### config.mk
export PLATFORM = ihp-sg13g2
export DESIGN_NAME = pwl_coef_fetch
export DESIGN_NICKNAME = d
export VERILOG_FILES = /design/src/rtl/pwl_coef_fetch.sv
export SDC_FILE = /design/constraint.sdc
export NUM_CORES = 1
export LEC_CHECK = 0
export ABC_CLOCK_PERIOD_IN_PS = 2600
export BUFFER_PORTS_ARGS = -buffer_cell sg13g2_buf_2
export CORE_MARGIN = 20
export CORE_UTILIZATION = 45
export DETAILED_ROUTE_END_ITERATION = 10
export GPL_TIMING_DRIVEN = 0
export PLACE_DENSITY = 0.65
export SLEW_MARGIN = 20
export SYNTH_ARGS = -nofsm -noshare
export SYNTH_HDL_FRONTEND = slang
export SYNTH_SLANG_ARGS = --single-unit
### constraint.sdc
create_clock -name clk -period 2.6 [get_ports clk]
set_input_delay 0.26 -clock clk [delete_from_list [all_inputs] [get_ports clk]]
set_output_delay 0.26 -clock clk [all_outputs]
set_load 0.05 [all_outputs]
### src/rtl/pwl_coef_fetch.sv
`default_nettype none
// ============================================================================
//  Module      : pwl_coef_fetch
//  Description : Splits a fixed-point sample into segment index and offset and
//                fetches that segment's slope/intercept for the interpolator.
//  Revision    : 1.0 - initial release
// ============================================================================
module pwl_coef_fetch #(
  parameter int IW_IN    = 4,
  parameter int QW_IN    = 12,
  parameter int SEG_BITS = 2,
  parameter int IW_M     = 4,
  parameter int QW_M     = 12,
  parameter int IW_B     = 8,
  parameter int QW_B     = 10
) (
  input  logic                            clk,
  input  logic                            rst,
  input  logic                            in_valid,
  output logic                            in_ready,
  input  logic [IW_IN+QW_IN-1:0]          u,
  output logic                            out_valid,
  input  logic                            out_ready,
  output logic [IW_M+QW_M-1:0]            m,
  output logic [IW_IN-SEG_BITS+QW_IN:0]   x,
  output logic [IW_B+QW_B-1:0]            b,
  input  logic                            cfg_we,
  input  logic [SEG_BITS-1:0]             cfg_addr,
  input  logic [IW_M+QW_M-1:0]            cfg_m,
  input  logic [IW_B+QW_B-1:0]            cfg_b
);

  localparam int WL_IN = IW_IN + QW_IN;
  localparam int WL_M  = IW_M + QW_M;
  localparam int WL_B  = IW_B + QW_B;
  localparam int WL_X  = IW_IN - SEG_BITS + 1 + QW_IN;
  localparam int NSEG  = 1 << SEG_BITS;

  generate
    if (SEG_BITS < 1 || SEG_BITS > IW_IN) begin : g_bad_seg_bits
      $fatal(1, "pwl_coef_fetch: SEG_BITS must lie in 1..IW_IN");
    end
  endgenerate

  logic [WL_M-1:0]     tab_m_q [NSEG];
  logic [WL_B-1:0]     tab_b_q [NSEG];

  logic                s1_valid_q, s1_valid_d;
  logic [SEG_BITS-1:0] s1_idx_q,   s1_idx_d;
  logic [WL_X-1:0]     s1_x_q,     s1_x_d;
  logic                s2_valid_q, s2_valid_d;
  logic [WL_M-1:0]     m_q,        m_d;
  logic [WL_X-1:0]     x_q,        x_d;
  logic [WL_B-1:0]     b_q,        b_d;

  logic                s2_load;
  logic                s1_adv;
  logic                accept;

  always_comb begin
    s2_load    = !s2_valid_q || out_ready;
    s1_adv     = s1_valid_q && s2_load;
    in_ready   = !s1_valid_q || s2_load;
    accept     = in_valid && in_ready;

    s1_valid_d = s1_valid_q;
    s1_idx_d   = s1_idx_q;
    s1_x_d     = s1_x_q;
    s2_valid_d = s2_valid_q;
    m_d        = m_q;
    x_d        = x_q;
    b_d        = b_q;

    if (accept) begin
      s1_valid_d = 1'b1;
      s1_idx_d   = u[WL_IN-1 -: SEG_BITS];
      s1_x_d     = {1'b0, u[WL_IN-SEG_BITS-1:0]};
    end else if (s1_adv) begin
      s1_valid_d = 1'b0;
    end

    if (s2_load) begin
      s2_valid_d = s1_valid_q;
    end

    // Table is read from its registered state, so a same-edge write lands after this read.
    if (s1_adv) begin
      m_d = tab_m_q[s1_idx_q];
      b_d = tab_b_q[s1_idx_q];
      x_d = s1_x_q;
    end
  end

  always_ff @(posedge clk) begin
    if (rst) begin
      s1_valid_q <= 1'b0;
      s1_idx_q   <= '0;
      s1_x_q     <= '0;
      s2_valid_q <= 1'b0;
      m_q        <= '0;
      x_q        <= '0;
      b_q        <= '0;
    end else begin
      s1_valid_q <= s1_valid_d;
      s1_idx_q   <= s1_idx_d;
      s1_x_q     <= s1_x_d;
      s2_valid_q <= s2_valid_d;
      m_q        <= m_d;
      x_q        <= x_d;
      b_q        <= b_d;
    end
  end

  always_ff @(posedge clk) begin
    if (rst) begin
      for (int i = 0; i < NSEG; i++) begin
        tab_m_q[i] <= '0;
        tab_b_q[i] <= '0;
      end
    end else if (cfg_we) begin
      tab_m_q[cfg_addr] <= cfg_m;
      tab_b_q[cfg_addr] <= cfg_b;
    end
  end

  assign out_valid = s2_valid_q;
  assign m         = m_q;
  assign x         = x_q;
  assign b         = b_q;

endmodule
`default_nettype wire

### ihp-sg13g2_excerpts/config.mk
# Some lines of ihp-sg13g2/config.mk
# A value set with ?= is a default, which the design's own settings replace.
export DONT_USE_CELLS += \
sg13g2_lgcp_1 \
sg13g2_sighold \
sg13g2_slgcp_1 \
sg13g2_dfrbp_2
export IO_PLACER_V ?= Metal2
export IO_PLACER_H ?= Metal3
export CORE_MARGIN ?= 17.5
export PLACE_DENSITY ?= 0.65
export MIN_ROUTING_LAYER    ?= Metal2
export MAX_ROUTING_LAYER    ?= Metal5
### ihp-sg13g2_excerpts/tech.lef
# Some lines of ihp-sg13g2/lef/sg13g2_tech.lef
LAYER Metal1
  TYPE ROUTING ;
  DIRECTION HORIZONTAL ;
  PITCH 0.42 ;
  WIDTH 0.16 ;
END Metal1
LAYER Metal2
  TYPE ROUTING ;
  DIRECTION VERTICAL ;
  PITCH 0.48 ;
  WIDTH 0.20 ;
END Metal2
LAYER Metal3
  TYPE ROUTING ;
  DIRECTION HORIZONTAL ;
  PITCH 0.42 ;
  WIDTH 0.20 ;
END Metal3
LAYER Metal4
  TYPE ROUTING ;
  DIRECTION VERTICAL ;
  PITCH 0.48 ;
  WIDTH 0.20 ;
END Metal4
LAYER Metal5
  TYPE ROUTING ;
  DIRECTION HORIZONTAL ;
  PITCH 0.42 ;
  WIDTH 0.20 ;
END Metal5
# Some lines of ihp-sg13g2/lef/sg13g2_stdcell.lef
SITE CoreSite
  CLASS CORE ;
  SIZE 0.48 BY 3.78 ;
END CoreSite
### ihp-sg13g2_excerpts/setRC.tcl
# Some lines of ihp-sg13g2/setRC.tcl
# Resistance in kohm and capacitance in pF, per um of wire. Final timing uses extracted values instead.
set_layer_rc -layer Metal2 -resistance 2.53519E-03 -capacitance 1.69121E-04
set_layer_rc -layer Metal3 -resistance 1.54329E-03 -capacitance 1.82832E-04
set_layer_rc -layer Metal4 -resistance 6.31424E-04 -capacitance 1.66454E-04
set_layer_rc -layer Metal5 -resistance 6.84051E-04 -capacitance 8.57431E-05
set_wire_rc -signal -resistance 2.07259E-03 -capacitance 1.73072E-04
set_wire_rc -clock -resistance 2.48603E-03 -capacitance 1.44812E-04
### ihp-sg13g2_excerpts/cells.lib
/* An excerpt, not the whole library; the values are those that the flow read. It holds, for a
   selection of cell families, the type with the most total area after synthesis of the first run.
   Some cells of the worst setup path after synthesis of the first run are included. Some of that
   path's arcs have their delay table, with only the index points near the path's slews and loads.
   Further tables are examples, with their first few index points only. Everything else is left out.
   */
/* ihp-sg13g2/lib/sg13g2_stdcell_typ_1p20V_25C.lib */
library (sg13g2_stdcell_typ_1p20V_25C) {
  delay_model : table_lookup;
  capacitive_load_unit (1,pf);
  leakage_power_unit : "1pW";
  time_unit : "1ns";
  voltage_unit : "1V";
  nom_temperature : 25;
  nom_voltage : 1.2;
  operating_conditions (sg13g2_stdcell_typ_1p20V_25C) {
    process : 1;
    temperature : 25;
    voltage : 1.2;
  }
  power_lut_template (POWER_7x7ds1) {
    variable_1 : input_transition_time;
    variable_2 : total_output_net_capacitance;
  }
  lu_table_template (TIMING_DELAY_7x7ds1) {
    variable_1 : input_net_transition;
    variable_2 : total_output_net_capacitance;
  }
  power_lut_template (passive_POWER_7x1ds1) {
    variable_1 : input_transition_time;
  }
  cell (sg13g2_a21oi_1) {
    area : 9.072;
    pin (Y) {
      direction : "output";
      function : "!((A1*A2)+B1)";
      max_capacitance : 0.3;
      timing () {
        related_pin : "A2";
        timing_sense : negative_unate;
        timing_type : combinational;
        cell_rise (TIMING_DELAY_7x7ds1) {
          index_1 ("0.0186, 0.0966, 0.174");
          index_2 ("0.001, 0.0234");
          values ( \
            "0.0549455, 0.186451", \
            "0.0831245, 0.219637", \
            "0.100136, 0.247476" \
          );
        }
      }
    }
    pin (A1) {
      direction : "input";
      capacitance : 0.00301392;
    }
    pin (A2) {
      direction : "input";
      capacitance : 0.00304949;
    }
    pin (B1) {
      direction : "input";
      capacitance : 0.00287829;
    }
  }
  cell (sg13g2_buf_2) {
    area : 9.072;
    pin (X) {
      direction : "output";
      function : "A";
      max_capacitance : 0.6;
      timing () {
        related_pin : "A";
        timing_sense : positive_unate;
        timing_type : combinational;
        cell_rise (TIMING_DELAY_7x7ds1) {
          index_1 ("0.0186, 0.0966");
          index_2 ("0.001, 0.0468, 0.078");
          values ( \
            "0.0560683, 0.126202, 0.169967", \
            "0.0935084, 0.164723, 0.20844" \
          );
        }
      }
    }
    pin (A) {
      direction : "input";
      capacitance : 0.00261926;
    }
  }
  cell (sg13g2_dfrbpq_1) {
    area : 48.9888;
    cell_leakage_power : 510.516;
    pin (Q) {
      direction : "output";
      function : "IQ";
      max_capacitance : 0.3;
      timing () {
        related_pin : "CLK";
        timing_sense : non_unate;
        timing_type : rising_edge;
        cell_rise (TIMING_DELAY_7x7ds1) {
          index_1 ("0.0186, 0.0966");
          index_2 ("0.039, 0.0648");
          values ( \
            "0.264872, 0.336742", \
            "0.303134, 0.374646" \
          );
        }
      }
    }
    pin (CLK) {
      direction : "input";
      capacitance : 0.00276968;
      internal_power () {
        rise_power (passive_POWER_7x1ds1) {
          index_1 ("0.0186, 0.0966");
          values ( \
            "0.0110468, 0.0106605" \
          );
        }
      }
    }
    pin (D) {
      direction : "input";
      capacitance : 0.00141962;
    }
    pin (RESET_B) {
      direction : "input";
      capacitance : 0.00508666;
    }
    ff (IQ,IQN) {
      clear : "RESET_B'";
      clocked_on : "CLK";
      next_state : "D";
    }
  }
  cell (sg13g2_mux2_1) {
    area : 18.144;
    cell_leakage_power : 246.339;
    pin (X) {
      direction : "output";
      function : "(!S*A0)+(S*A1)";
      max_capacitance : 0.3;
      internal_power () {
        related_pin : "S";
        rise_power (POWER_7x7ds1) {
          index_1 ("0.0186, 0.0966");
          index_2 ("0.001, 0.0234, 0.039");
          values ( \
            "0.00907677, 0.00945737, 0.00948487", \
            "0.00898543, 0.00934673, 0.00940513" \
          );
        }
      }
    }
    pin (A0) {
      direction : "input";
      capacitance : 0.00278055;
    }
    pin (A1) {
      direction : "input";
      capacitance : 0.00288461;
    }
    pin (S) {
      direction : "input";
      capacitance : 0.00505031;
    }
  }
  cell (sg13g2_nor2b_1) {
    area : 9.072;
    cell_leakage_power : 130.258;
    pin (Y) {
      direction : "output";
      function : "!(A+!B_N)";
      max_capacitance : 0.3;
      timing () {
        related_pin : "B_N";
        timing_sense : positive_unate;
        timing_type : combinational;
        cell_rise (TIMING_DELAY_7x7ds1) {
          index_1 ("0.0966, 0.174, 0.3294");
          index_2 ("0.001, 0.0234, 0.039");
          values ( \
            "0.105429, 0.236985, 0.327056", \
            "0.126989, 0.258726, 0.348764", \
            "0.15766, 0.290193, 0.380441" \
          );
        }
      }
    }
    pin (A) {
      direction : "input";
      capacitance : 0.00292348;
    }
    pin (B_N) {
      direction : "input";
      capacitance : 0.00226593;
    }
  }
  cell (sg13g2_o21ai_1) {
    area : 9.072;
    pin (Y) {
      direction : "output";
      function : "!((A1+A2)*B1)";
      max_capacitance : 0.3;
      timing () {
        related_pin : "A2";
        timing_sense : negative_unate;
        timing_type : combinational;
        cell_fall (TIMING_DELAY_7x7ds1) {
          index_1 ("0.0186, 0.0966, 0.174");
          index_2 ("0.001, 0.0234");
          values ( \
            "0.0393224, 0.133673", \
            "0.0625656, 0.168741", \
            "0.0752713, 0.197652" \
          );
        }
      }
    }
    pin (A1) {
      direction : "input";
      capacitance : 0.00337155;
    }
    pin (A2) {
      direction : "input";
      capacitance : 0.0033406;
    }
    pin (B1) {
      direction : "input";
      capacitance : 0.00320963;
    }
  }
}
## Cells and area after synthesis of the first run, for the excerpt's cell types

Cells by type:

| library cell | count | total area (um^2) |
|---|---|---|
| dfrbpq_1 | 202 | 9895.7 |
| mux2_1 | 102 | 1850.7 |
| nor2b_1 | 103 | 934.4 |
| o21ai_1 | 82 | 743.9 |
| a21oi_1 | 66 | 598.8 |
| buf_2 | 20 | 181.4 |
| other types (16) | 273 | 3645.1 |
| total | 848 | 17850.1 |

## Worst setup path after synthesis of the first run, arc by arc

OpenSTA, ideal clock, no wires.

- Path kind: register to register
- Clock arrival at the launching flip-flop: 0.0000 ns

Arcs:

| library cell | pins | edge in and out | input slew (ns) | load (pF) | arc delay (ns) |
|---|---|---|---|---|---|
| dfrbpq_1 | CLK->Q | rise->rise | 0.0000 | 0.0585 | 0.3102 |
| nor2b_1 | B_N->Y | rise->rise | 0.2438 | 0.0084 | 0.1847 |
| buf_4 | A->X | rise->rise | 0.0899 | 0.0336 | 0.1359 |
| buf_2 | A->X | rise->rise | 0.0523 | 0.0353 | 0.1251 |
| o21ai_1 | A2->Y | rise->fall | 0.0822 | 0.0030 | 0.0676 |
| a21oi_1 | A2->Y | fall->rise | 0.0634 | 0.0014 | 0.0736 |

- Arrival time: 0.8970 ns
- Required time: 2.4738 ns
- Slack: 1.5768 ns

==> impl_metrics.tcl, run 1 <==
set metrics [dict create \
    outcome "finished, final reports clean" \
    num_vias 7107 \
    tritoncts_clock_tree "built" \
    cts-htree-levels 2 \
    grt_first_pass_wirelength_um 57400 \
    hold_class "input port to flop" \
    detail_route.wirelength.metal2_um 19800 \
    start_kind "flop" \
    cts.reportedPaths.clkPinSlew_ns 0.03 \
    pin_count_of_the_biggest_net_entering_global_routing 9 \
    route.detailed.drc 0 \
    r2r_start "out_valid" \
    hpwlAfterDp_um 29600 \
    detail-route-antenna-nets 0 \
    critical_path_required_ns 2.76 \
    post-route-util_pct 57.9 \
    path_depth_of_the_worst_reg2reg_path 8 \
    yosysSeqAreaShare_pct 55.4 \
    syn2layout_area_growth_pct 24.3 \
    critical_path.endpoint "b[13]" \
    die-area_sq_um 57200 \
    power.static_leakage_nw 1140 \
    timing_worst_slew_pin_value_ns 0.470 \
    synth-xor-area-share_pct 0 \
    grt_pass1_vias 7774 \
    worstSetupPathType "flop to flop" \
    metal4_length_um 972 \
    post_synth_and_or_nand_nor_area_fraction_pct 10.7 \
    period_needed_ns 1.51 \
    drv_fanout 0 \
    rsz0062_at_grt "false" \
    achievable-frequency_mhz 662 \
    final_clock_period_utilization_by_the_worst_path_pct 58.1 \
    setup_ws_pre_cts_ns 0.778 \
    std_cell_rows 51 \
    instances_no_fill 1257 \
    die_width_um 239 \
    avgRoutedWirePerCell_um 30.7 \
    timing.critical_path.fanout_max 8 \
    io-pin-count 108 \
    clock_skew_ns 0.00814 \
    crit_chain "nand2b_1 -> buf_2 -> buf_2 -> buf_1 -> buf_2 -> buf_1 -> nand3_1 -> a21oi_1" \
    synth-compound-area-share_pct 8.73 \
    maximum_root_to_sink_buffer_count 3 \
    design.core.area_sq_um 38300 \
    crit_slowest_cell "buf_1" \
    post_cts_resize_count 0 \
    dr.pass1.iters 4 \
    drv_cap 0 \
    setup_total_negative_slack_ns 0 \
    number_of_buffers_inserted_by_post_cts_setup_repair 0 \
    insertedDiodeCount 0 \
    drt_first_iter_violations 276 \
    hold_violations 0 \
    cell_repeated_most_along_the_worst_path "buf_2" \
    timing.slew.headroom_pct 81.2 \
    cpPeakStageDelay_ns 0.26 \
    most-common-layout-cells "202 x dfrbpq_1, 202 x tiehi, 124 x buf_2" \
    placed_cells_incl_taps 1223 \
    drt-total-wl_um 38500 \
    drive_above_1_share_pct 14.6 \
    setup_viol_count_final 0 \
    clk_root_buffer_cell "buf_8" \
    p_total_mw 7.51 \
    synthDistinctLibCells 22 \
    total_metal3_wirelength_after_detailed_routing_um 17800 \
    floorplan.initialDensity_pct 46.6 \
    setup.reg_to_reg.worst_slack_ns 1.09 \
    muxShareOfSynthArea_pct 17.6 \
    final-max-slew-violation-count 0 \
    power_density_nw_per_um2 339 \
    worst_setup_path_startpoint "out_valid" \
    crit_path_end_kind "flop" \
    num-nets-final 1313 \
    clk-insertion-delay-late_ns 0.30 \
    syn_avg_cell_area_sq_um 21.0 \
    grt-ovfl-total 0 \
    synth_comb_area_leader "multiplexers" \
    numPortBuffers 104 \
    rr_endpoint "b[13]" \
    tap-cell-count 0 \
    viasPerCell 5.65 \
    cts-buffers-inserted 31 \
    global_route.usage.total_pct 8.79 \
    ctsHoldBuffers 0 \
    postLayoutSetupSlackWorst_ns 1.09 \
    worst_ep_arrival_time_ns 1.67 \
    number_of_antenna_violations_at_the_first_check_in_global_routing 0 \
    post_synthesis_instance_total 848 \
    numClockSinks 202 \
    irDropWorstVdd_v 0.00685 \
    synth.yosys.warnings 1 \
    post_synth_instance_area_sq_um 17900 \
    dieHeight_um 239 \
    globalplace.congestion 0.515 \
    postSynthRegisterBits 202 \
]
[power by group]
group          internal [mW]  total (mW)  switching, mW
sequential              4.34        4.37         0.0309
clock                   1.75        2.66          0.906
combinational          0.223       0.491          0.267
[synth_stat cells, drive strengths merged]
library cell	count	area, sq um
a21o	17	216
a21oi	66	599
and2	1	9.07
buf	82	1030
dfrbpq	202	9900
inv	53	290
mux2	102	1850
mux4	34	1300
nand2b	1	9.07
nand3	98	889
nand3b	3	38.1
nor2b	104	947
nor4	1	21.8
o21ai	82	744
tiehi	1	7.26
tielo	1	7.26
[how the worst min path moves through the flow]
stage                             start            end  slack (ns)  cells after the start
after floorplan           tab_b_q[3][0]  tab_b_q[3][0]        0.28                      2
after global placement        s1_x_q[3]           x[3]        0.28                      2
after detailed placement      s1_x_q[3]           x[3]        0.29                      2
after CTS                         u[11]     s1_x_q[11]        0.11                      3
after global routing              u[11]     s1_x_q[11]        0.11                      3
final                             u[11]     s1_x_q[11]        0.14                      3
[metrics by stage]
step | hold WS (ns) | area [sq um]
floorplan | 0.276 | 19300
global placement | 0.283 | 20300
detailed placement | 0.287 | 20800
CTS | 0.110 | 22200
global route | 0.108 | 22200
finish | 0.137 | 22200
[cell type report]
type | count | area (sq um)
Fill cell | 1996 | 16100
Sequential cell | 202 | 9900
Buffer | 82 | 1030
Inverter | 53 | 290
Tie cell | 203 | 1470
Clock buffer | 34 | 1430
Timing Repair Buffer | 174 | 1450
Multi-Input combinational cell | 509 | 6620
[state kept, by name (all words and copies together), names as in the netlist]
| register | flops |
|---|---|
| tab_b_q | 72 |
| tab_m_q | 64 |
| b | 18 |
| m | 16 |
| s1_x_q | 14 |
| x | 14 |
| s1_idx_q | 2 |
| out_valid | 1 |
| s1_valid_q | 1 |
[cells by family (layout without fill, tap and decap cells)]
logic type / count (synthesis) / after routing
flip-flops: 202 / 202
AO/OA/AOI/OAI: 165 / 165
AND/OR/NAND/NOR: 208 / 208
multiplexers: 136 / 136
buffers and inverters: 135 / 343
other: 2 / 203
[metal layers]
| layer | up-vias | GRT usage, % | share of wire, % |
|---|---|---|---|
| Metal1 | 3765 | - | - |
| Metal3 | 127 | 14.6 | 46 |
| Metal2 | 3215 | 21.2 | 51 |
| Metal5 | - | 0 | 0 |
| Metal4 | 0 | 0 | 2.5 |
[worst max-delay path, delay by kind of cell (launching register included)]
kind            cells  cell delay, ns
buf+inv             5            0.85
compound gates      1            0.10
simple gates        2            0.23
flops               1            0.20
Note: power is estimated with default switching activity, not from simulation.
==> run 2: changes to the inputs <==
--- a/config.mk
+++ b/config.mk
@@ -5,13 +5,14 @@
 export SDC_FILE = /design/constraint.sdc
 export NUM_CORES = 1
 export LEC_CHECK = 0
-export ABC_CLOCK_PERIOD_IN_PS = 2600
+export ABC_AREA = 1
+export ABC_CLOCK_PERIOD_IN_PS = 1390
 export BUFFER_PORTS_ARGS = -buffer_cell sg13g2_buf_2
 export CORE_MARGIN = 20
 export CORE_UTILIZATION = 45
 export DETAILED_ROUTE_END_ITERATION = 10
 export GPL_TIMING_DRIVEN = 0
-export PLACE_DENSITY = 0.65
+export PLACE_DENSITY = 0.68
 export SLEW_MARGIN = 20
 export SYNTH_ARGS = -nofsm -noshare
 export SYNTH_HDL_FRONTEND = slang
==> constraint.sdc (replaced) <==
create_clock -name clk -period 1.39 [get_ports clk]
set_input_delay 0.139 -clock clk [delete_from_list [all_inputs] [get_ports clk]]
set_output_delay 0.139 -clock clk [all_outputs]
set_load 0.05 [all_outputs]
==> run 2 against run 1 <==
  * Clock-buffer cell count unchanged
  * Combinational power grew 130%
  * Synthesized cell count increased by 35%
  * Worst setup slack worse by 1.0 ns
  * Wire length about the same
  * First-iteration DRC count rose by 15%
  * Hold slack lost 0.11 ns
  * Cell area rose by 1.9%
  * Cell count grew 24%
  * Flip-flop and latch count unchanged
  * Clock skew decreased by 0.0029 ns
  * Non-clock buffer count is 2 lower
  * Highest routed layer is now Metal5
==> impl_metrics.tcl, run 2 <==
set metrics [dict create \
    number_of_buffers_inserted_by_post_cts_setup_repair 0 \
    post-route-util_pct 57.3 \
    tritoncts_clock_tree "built" \
    drv_cap 0 \
    worstPathBufferInverterCount 5 \
    grt-ovfl-total 0 \
    instances_no_fill 1556 \
    number_of_flip_flops_in_the_largest_register 72 \
    route.detailed.drc 0 \
    synthDistinctLibCells 23 \
    pin_count_of_the_biggest_net_entering_global_routing 9 \
    tap-cell-count 0 \
    crit_path_end_kind "flop" \
    yosys_most_used_dff "dfrbpq_1" \
    clk_root_buffer_cell "buf_8" \
    worst_ep_arrival_time_ns 1.48 \
    clock_skew_ns 0.00527 \
    yosysSeqAreaShare_pct 54.5 \
    achievable-frequency_mhz 767 \
    path_delay_family "buffers and inverters" \
    die-area_sq_um 58000 \
    cts-htree-levels 2 \
    setup_viol_count_final 0 \
    irDropWorstVdd_v 0.0219 \
    regMostFlops "tab_b_q" \
    synth_commonest_cells "377 x nand2_1, 202 x dfrbpq_1, 122 x nand2_2, 86 x nand3_1, 71 x inv_1" \
    hold_violations 0 \
    dr.pass1.iters 4 \
    maximum_root_to_sink_buffer_count 3 \
    timing.critical_path.fanout_max 8 \
    start_kind "flop" \
    clk-insertion-delay-late_ns 0.30 \
    synth-compound-area-share_pct 6.00 \
    area_of_combinational_cells_with_multiple_inputs_sq_um 6640 \
    viasPerCell 5.15 \
    critical_path_required_ns 1.57 \
    post_synthesis_instance_total 1144 \
    insertedDiodeCount 0 \
    hp-start "cfg_m[15]" \
    final_clock_period_utilization_by_the_worst_path_pct 93.8 \
    cts.reportedPaths.clkPinSlew_ns 0.03 \
    synth.yosys.warnings 1 \
    cell_repeated_most_along_the_worst_path "buf_2" \
    std_cell_rows 52 \
    num_vias 8020 \
    muxShareOfSynthArea_pct 0 \
    most-common-layout-cells "377 x nand2_1, 202 x dfrbpq_1, 202 x tiehi" \
    drt-total-wl_um 38600 \
    detail-route-antenna-nets 0 \
    cts-buffers-inserted 31 \
    syn_avg_cell_area_sq_um 15.9 \
    crit_chain "buf_4 -> buf_4 -> buf_2 -> buf_2 -> buf_2 -> nand2_1 -> nand3_1 -> nand2_1 -> a21oi_1" \
    dieHeight_um 241 \
    drt_first_iter_violations 318 \
    synth_comb_area_leader "simple AND/OR/NAND/NOR gates" \
    fillerInstances 2237 \
    numClockSinks 202 \
    period_needed_ns 1.30 \
    worstSetupPathType "flop to flop" \
    numPortBuffers 104 \
    design.core.area_sq_um 39400 \
    globalplace.congestion 0.484 \
    crit_slowest_cell "dfrbpq_1" \
    power.static_leakage_nw 1170 \
    cpPeakStageDelay_ns 0.17 \
    post_synth_instance_area_sq_um 18200 \
    floorplan.initialDensity_pct 46.0 \
    number_of_antenna_violations_at_the_first_check_in_global_routing 0 \
    cell_with_the_most_instances_after_synthesis "nand2_1" \
    placed_cells_incl_taps 1516 \
    p_total_mw 14.4 \
    outcome "finished, final reports clean" \
    drive_above_1_share_pct 21.7 \
    timing_worst_slew_pin_value_ns 0.303 \
    worstHoldPathCells 3 \
    post_synth_and_or_nand_nor_area_fraction_pct 30.6 \
    synth-xor-area-share_pct 0 \
    hold_slack_ns 0.0233 \
    num-nets-final 1612 \
    grt_first_pass_wirelength_um 58800 \
    r2r_start "s1_idx_q[0]" \
    avgRoutedWirePerCell_um 24.8 \
    setup.reg_to_reg.worst_slack_ns 0.09 \
    syn2layout_area_growth_pct 24.5 \
    whs_endpoint "tab_m_q[2][15]" \
    path_depth_of_the_worst_reg2reg_path 9 \
    drv_fanout 0 \
    io-pin-count 108 \
    hold_class "input port to flop" \
    final-seq-area_sq_um 9900 \
    postSynthRegisterBits 202 \
    power_density_nw_per_um2 638 \
    final-max-slew-violation-count 0 \
    netlist.area_leader.share_pct 54.5 \
    timing.slew.headroom_pct 87.9 \
    synth.largest_area_cell "dfrbpq_1" \
    hpwlAfterDp_um 29800 \
    rsz0062_at_grt "false" \
    layout_commonest_cell "nand2_1" \
    rr_endpoint "m[0]" \
    grt_pass1_vias 8308 \
    global_route.usage.total_pct 8.76 \
    ys_top_cells_by_area "dfrbpq_1 55%, nand2_1 15%, nand2_2 7.3%" \
    die_width_um 241 \
]
run 2: cell count changes after synthesis, sizes merged, moves of 14 or more:
cell | previous run | this run
nand2b | 1 | 34
inv | 53 | 76
a21o | 17 | 0
nor2 | 0 | 31
nor2b | 104 | 1
mux4 | 34 | 0
nor3 | 0 | 16
mux2 | 102 | 0
o21ai | 82 | 68
a21oi | 66 | 52
nand2 | 0 | 499
run 2: logic make-up after synthesis:
kind of cell,Yosys count
buffers and inverters,153
DFF,202
AOI/OAI and AO/OA,120
and+or+nand+nor,667
other,2
run 2: layout make-up:
cell class / instances / share of cell area [%]
timing repair buffer: 177 / 6.91
buffer: 77 / 5.14
sequential: 202 / 43.8
inverter: 76 / 1.93
clock buffer: 34 / 6.34
tie: 203 / 6.52
multi-input combinational: 787 / 29.4
run 2: timing repair:
item | 4_1_cts | 5_1_grt
hold buffers | 2 | 4
gates cloned | 0 | 0
gates resized for setup | 7 | 8
endpoints found under the setup margin | 65 | 37
hold endpoints to repair | 2 | 4
run 2: per-stage QoR:
stage / setup TNS [ns] / worst slack, ns / area [sq um]
5_1_grt: 0 / 0.000886 / 22600
6_report: 0 / 0.0867 / 22600
2_1_floorplan: 0 / 0.293 / 19600
3_3_place_gp: 0 / 0.317 / 20600
3_5_place_dp: -29.41 / -0.358 / 21000
4_1_cts: 0 / 0.00665 / 22500
run 2: worst max-delay path by stage:
stage,startpoint,end,slack [ns],cells after the start
after global routing,s1_idx_q[0],m[0],0.0009,9
after floorplan,out_valid,s1_idx_q[0],0.29,5
after detailed placement,rst,tab_b_q[1][14],-0.36,13
after CTS,out_valid,m[6],0.007,9
after global placement,s1_idx_q[0],m[0],0.32,7
final,s1_idx_q[0],m[0],0.09,9
run 2: power breakdown:
group	switching [mW]	internal, mW	total (mW)
combinational	0.734	0.407	1.14
clock	1.73	3.28	5.01
sequential	0.0810	8.19	8.27
run 2: metal layers:
metal / part of all wire, % / wire (um) / vias to the layer above / GRT usage (%)
Metal5: 0.021 / 8 / - / 0
Metal1: - / - / 4353 / -
Metal3: 43 / 16700 / 112 / 13.8
Metal4: 1.8 / 708 / 2 / 0.0300
Metal2: 55 / 21200 / 3553 / 22.1
run 2: worst min-delay path: stages:
cell and delay (ns):
buf_2 0.07, nand2_1 0.04, o21ai_1 0.04
==> run 3: changes to the inputs <==
--- a/config.mk
+++ b/config.mk
@@ -13,6 +13,7 @@
 export DETAILED_ROUTE_END_ITERATION = 10
 export GPL_TIMING_DRIVEN = 0
 export PLACE_DENSITY = 0.68
+export REMOVE_ABC_BUFFERS = 1
 export SLEW_MARGIN = 20
 export SYNTH_ARGS = -nofsm -noshare
 export SYNTH_HDL_FRONTEND = slang
==> run 3 against run 2 <==
  * Power is 0.51% lower
  * Hold slack improved by 0.0035 ns
  * Cell count decreased by 2.7%
  * Die area did not move
  * Flip-flop and latch count unchanged
  * Combinational power down 7%
  * Largest cell class unchanged
  * Largest power group unchanged
==> impl_metrics.tcl, run 3 (synthesized netlist as in run 2, its figures left out) <==
set metrics [dict create \
    outcome "finished, final reports clean" \
    crit_path_end_kind "flop" \
    syn2layout_area_growth_pct 20.8 \
    critical_path_depth 8 \
    cpPeakStageDelay_ns 0.20 \
    place_area_sq_um 20200 \
    timing.slew.headroom_pct 88.1 \
    stdcell_area_sq_um 21900 \
    numPortBuffers 106 \
    post-route-util_pct 55.6 \
    fillerInstances 2212 \
    clk-insertion-delay-late_ns 0.31 \
    tap-cell-count 0 \
    io-pin-count 108 \
    hold_slack_ns 0.0268 \
    start_kind "flop" \
    numClockSinks 202 \
    grt_first_pass_wirelength_um 58400 \
    setup.reg_to_reg.worst_slack_ns 0.10 \
    period_needed_ns 1.29 \
    rsz0062_at_grt "false" \
    design.core.area_sq_um 39400 \
    number_of_flip_flops_in_the_largest_register 72 \
    detail-route-antenna-nets 0 \
    regMostFlops "tab_b_q" \
    timing_worst_slew_pin_value_ns 0.298 \
    worst_setup_path_startpoint "s1_idx_q[1]" \
    path_delay_family "buffers and inverters" \
    tritoncts_clock_tree "built" \
    area_of_combinational_cells_with_multiple_inputs_sq_um 6650 \
    grt-ovfl-total 0 \
    dieHeight_um 241 \
    clk_root_buffer_cell "buf_8" \
    crit_chain "buf_1 -> buf_4 -> inv_2 -> buf_4 -> buf_2 -> nand3_1 -> nand2_1 -> a21oi_1" \
    critical_path_required_ns 1.57 \
    setup_viol_count_final 0 \
    drv_fanout 0 \
    timing.critical_path.fanout_max 8 \
    dr.pass1.iters 4 \
    cts-buffers-inserted 31 \
    avgRoutedWirePerCell_um 25.8 \
    crit_slowest_cell "buf_4" \
    cell_repeated_most_along_the_worst_path "buf_4" \
    path_depth_of_the_worst_reg2reg_path 8 \
    num_vias 7932 \
    viasPerCell 5.24 \
    rr_endpoint "m[12]" \
    die_width_um 241 \
    critical_path.endpoint "m[12]" \
    r2r_start "s1_idx_q[1]" \
    std_cell_rows 52 \
    final-seq-area_sq_um 9900 \
    drt-total-wl_um 39000 \
    worst_ep_arrival_time_ns 1.47 \
    achievable-frequency_mhz 776 \
    die-area_sq_um 58000 \
    route.detailed.drc 0 \
    layout_commonest_cell "nand2_1" \
    cts-htree-levels 2 \
    grt_pass1_vias 8206 \
    worstPathBufferInverterCount 5 \
    worstSetupPathType "flop to flop" \
    floorplan.initialDensity_pct 46.0 \
    num-nets-final 1570 \
    irDropWorstVdd_v 0.0131 \
    globalplace.congestion 0.512 \
    drt_first_iter_violations 347 \
    power_density_nw_per_um2 654 \
    cts.reportedPaths.clkPinSlew_ns 0.03 \
    final_clock_period_utilization_by_the_worst_path_pct 92.8 \
    hold_violations 0 \
    most-common-layout-cells "375 x nand2_1, 202 x tiehi, 201 x dfrbpq_1" \
    global_route.usage.total_pct 8.73 \
    hold_class "input port to flop" \
    pin_count_of_the_biggest_net_entering_global_routing 9 \
    hpwlAfterDp_um 29100 \
    final-max-slew-violation-count 0 \
    power.static_leakage_nw 1210 \
    maximum_root_to_sink_buffer_count 3 \
    number_of_antenna_violations_at_the_first_check_in_global_routing 0 \
    insertedDiodeCount 0 \
    drive_above_1_share_pct 20.7 \
    clock_skew_ns 0.0104 \
    drv_cap 0 \
]
[run 3: cell types whose count changed in the layout (fill, tap and decap cells not counted), sizes merged]
| cell | change |
|---|---|
| buf | -37 |
| dlygate4sd3 | -5 |
[run 3: per-stage QoR]
| stage | setup WS (ns) | total power, mW | TNS (ns) | instances |
|---|---|---|---|---|
| global route | 0.00853 | 14.7 | 0 | 1514 |
| finish | 0.101 | 14.3 | 0 | 1514 |
| floorplan | -0.495 | 8.91 | -40.98 | 1268 |
| global placement | -1.87 | 9.26 | -279.66 | 1374 |
| detailed placement | -1.06 | 9.35 | -110.43 | 1482 |
| CTS | 0.000331 | 14.4 | 0 | 1514 |
[run 3: what timing repair did]
action	CTS	global route
setup buffers	2	0
setup endpoints to repair	159	112
gates resized for setup	65	14
hold buffers	0	1
endpoints found under the hold margin	0	1
pin swaps	2	0
[run 3: area by class of cell]
| cell class | instances | share of cell area, % |
|---|---|---|
| tie | 203 | 6.72 |
| timing repair buffer | 212 | 9.31 |
| clock buffer | 34 | 6.54 |
| sequential | 202 | 45.1 |
| multi-input combinational | 787 | 30.3 |
| inverter | 76 | 1.99 |
[run 3: worst min-delay path, cell delays in order]
cell     delay [ns]
buf_2          0.07
nand2_1        0.04
o21ai_1        0.04
[run 3: how the worst min path moves through the flow]
stage                      to      startpoint  depth (start not counted)
3_3_place_gp   tab_m_q[0][15]  tab_m_q[0][15]                          2
3_5_place_dp    tab_m_q[0][0]   tab_m_q[0][0]                          2
5_1_grt         tab_m_q[2][0]        cfg_m[0]                          3
2_1_floorplan       out_valid             rst                          1
4_1_cts        tab_b_q[2][17]       cfg_b[17]                          3
6_report        tab_m_q[2][4]        cfg_m[4]                          3
[run 3: report_power, final]
part	switching, mW	internal, mW	total, mW
combinational	0.722	0.340	1.06
clock	1.74	3.27	5.01
sequential	0.0810	8.19	8.27
[run 3: routing by layer]
layer	routed length, um	global-route usage (%)
Metal2	21100	21.5
Metal3	17300	14.1
Metal4	701	0
Metal5	0	0
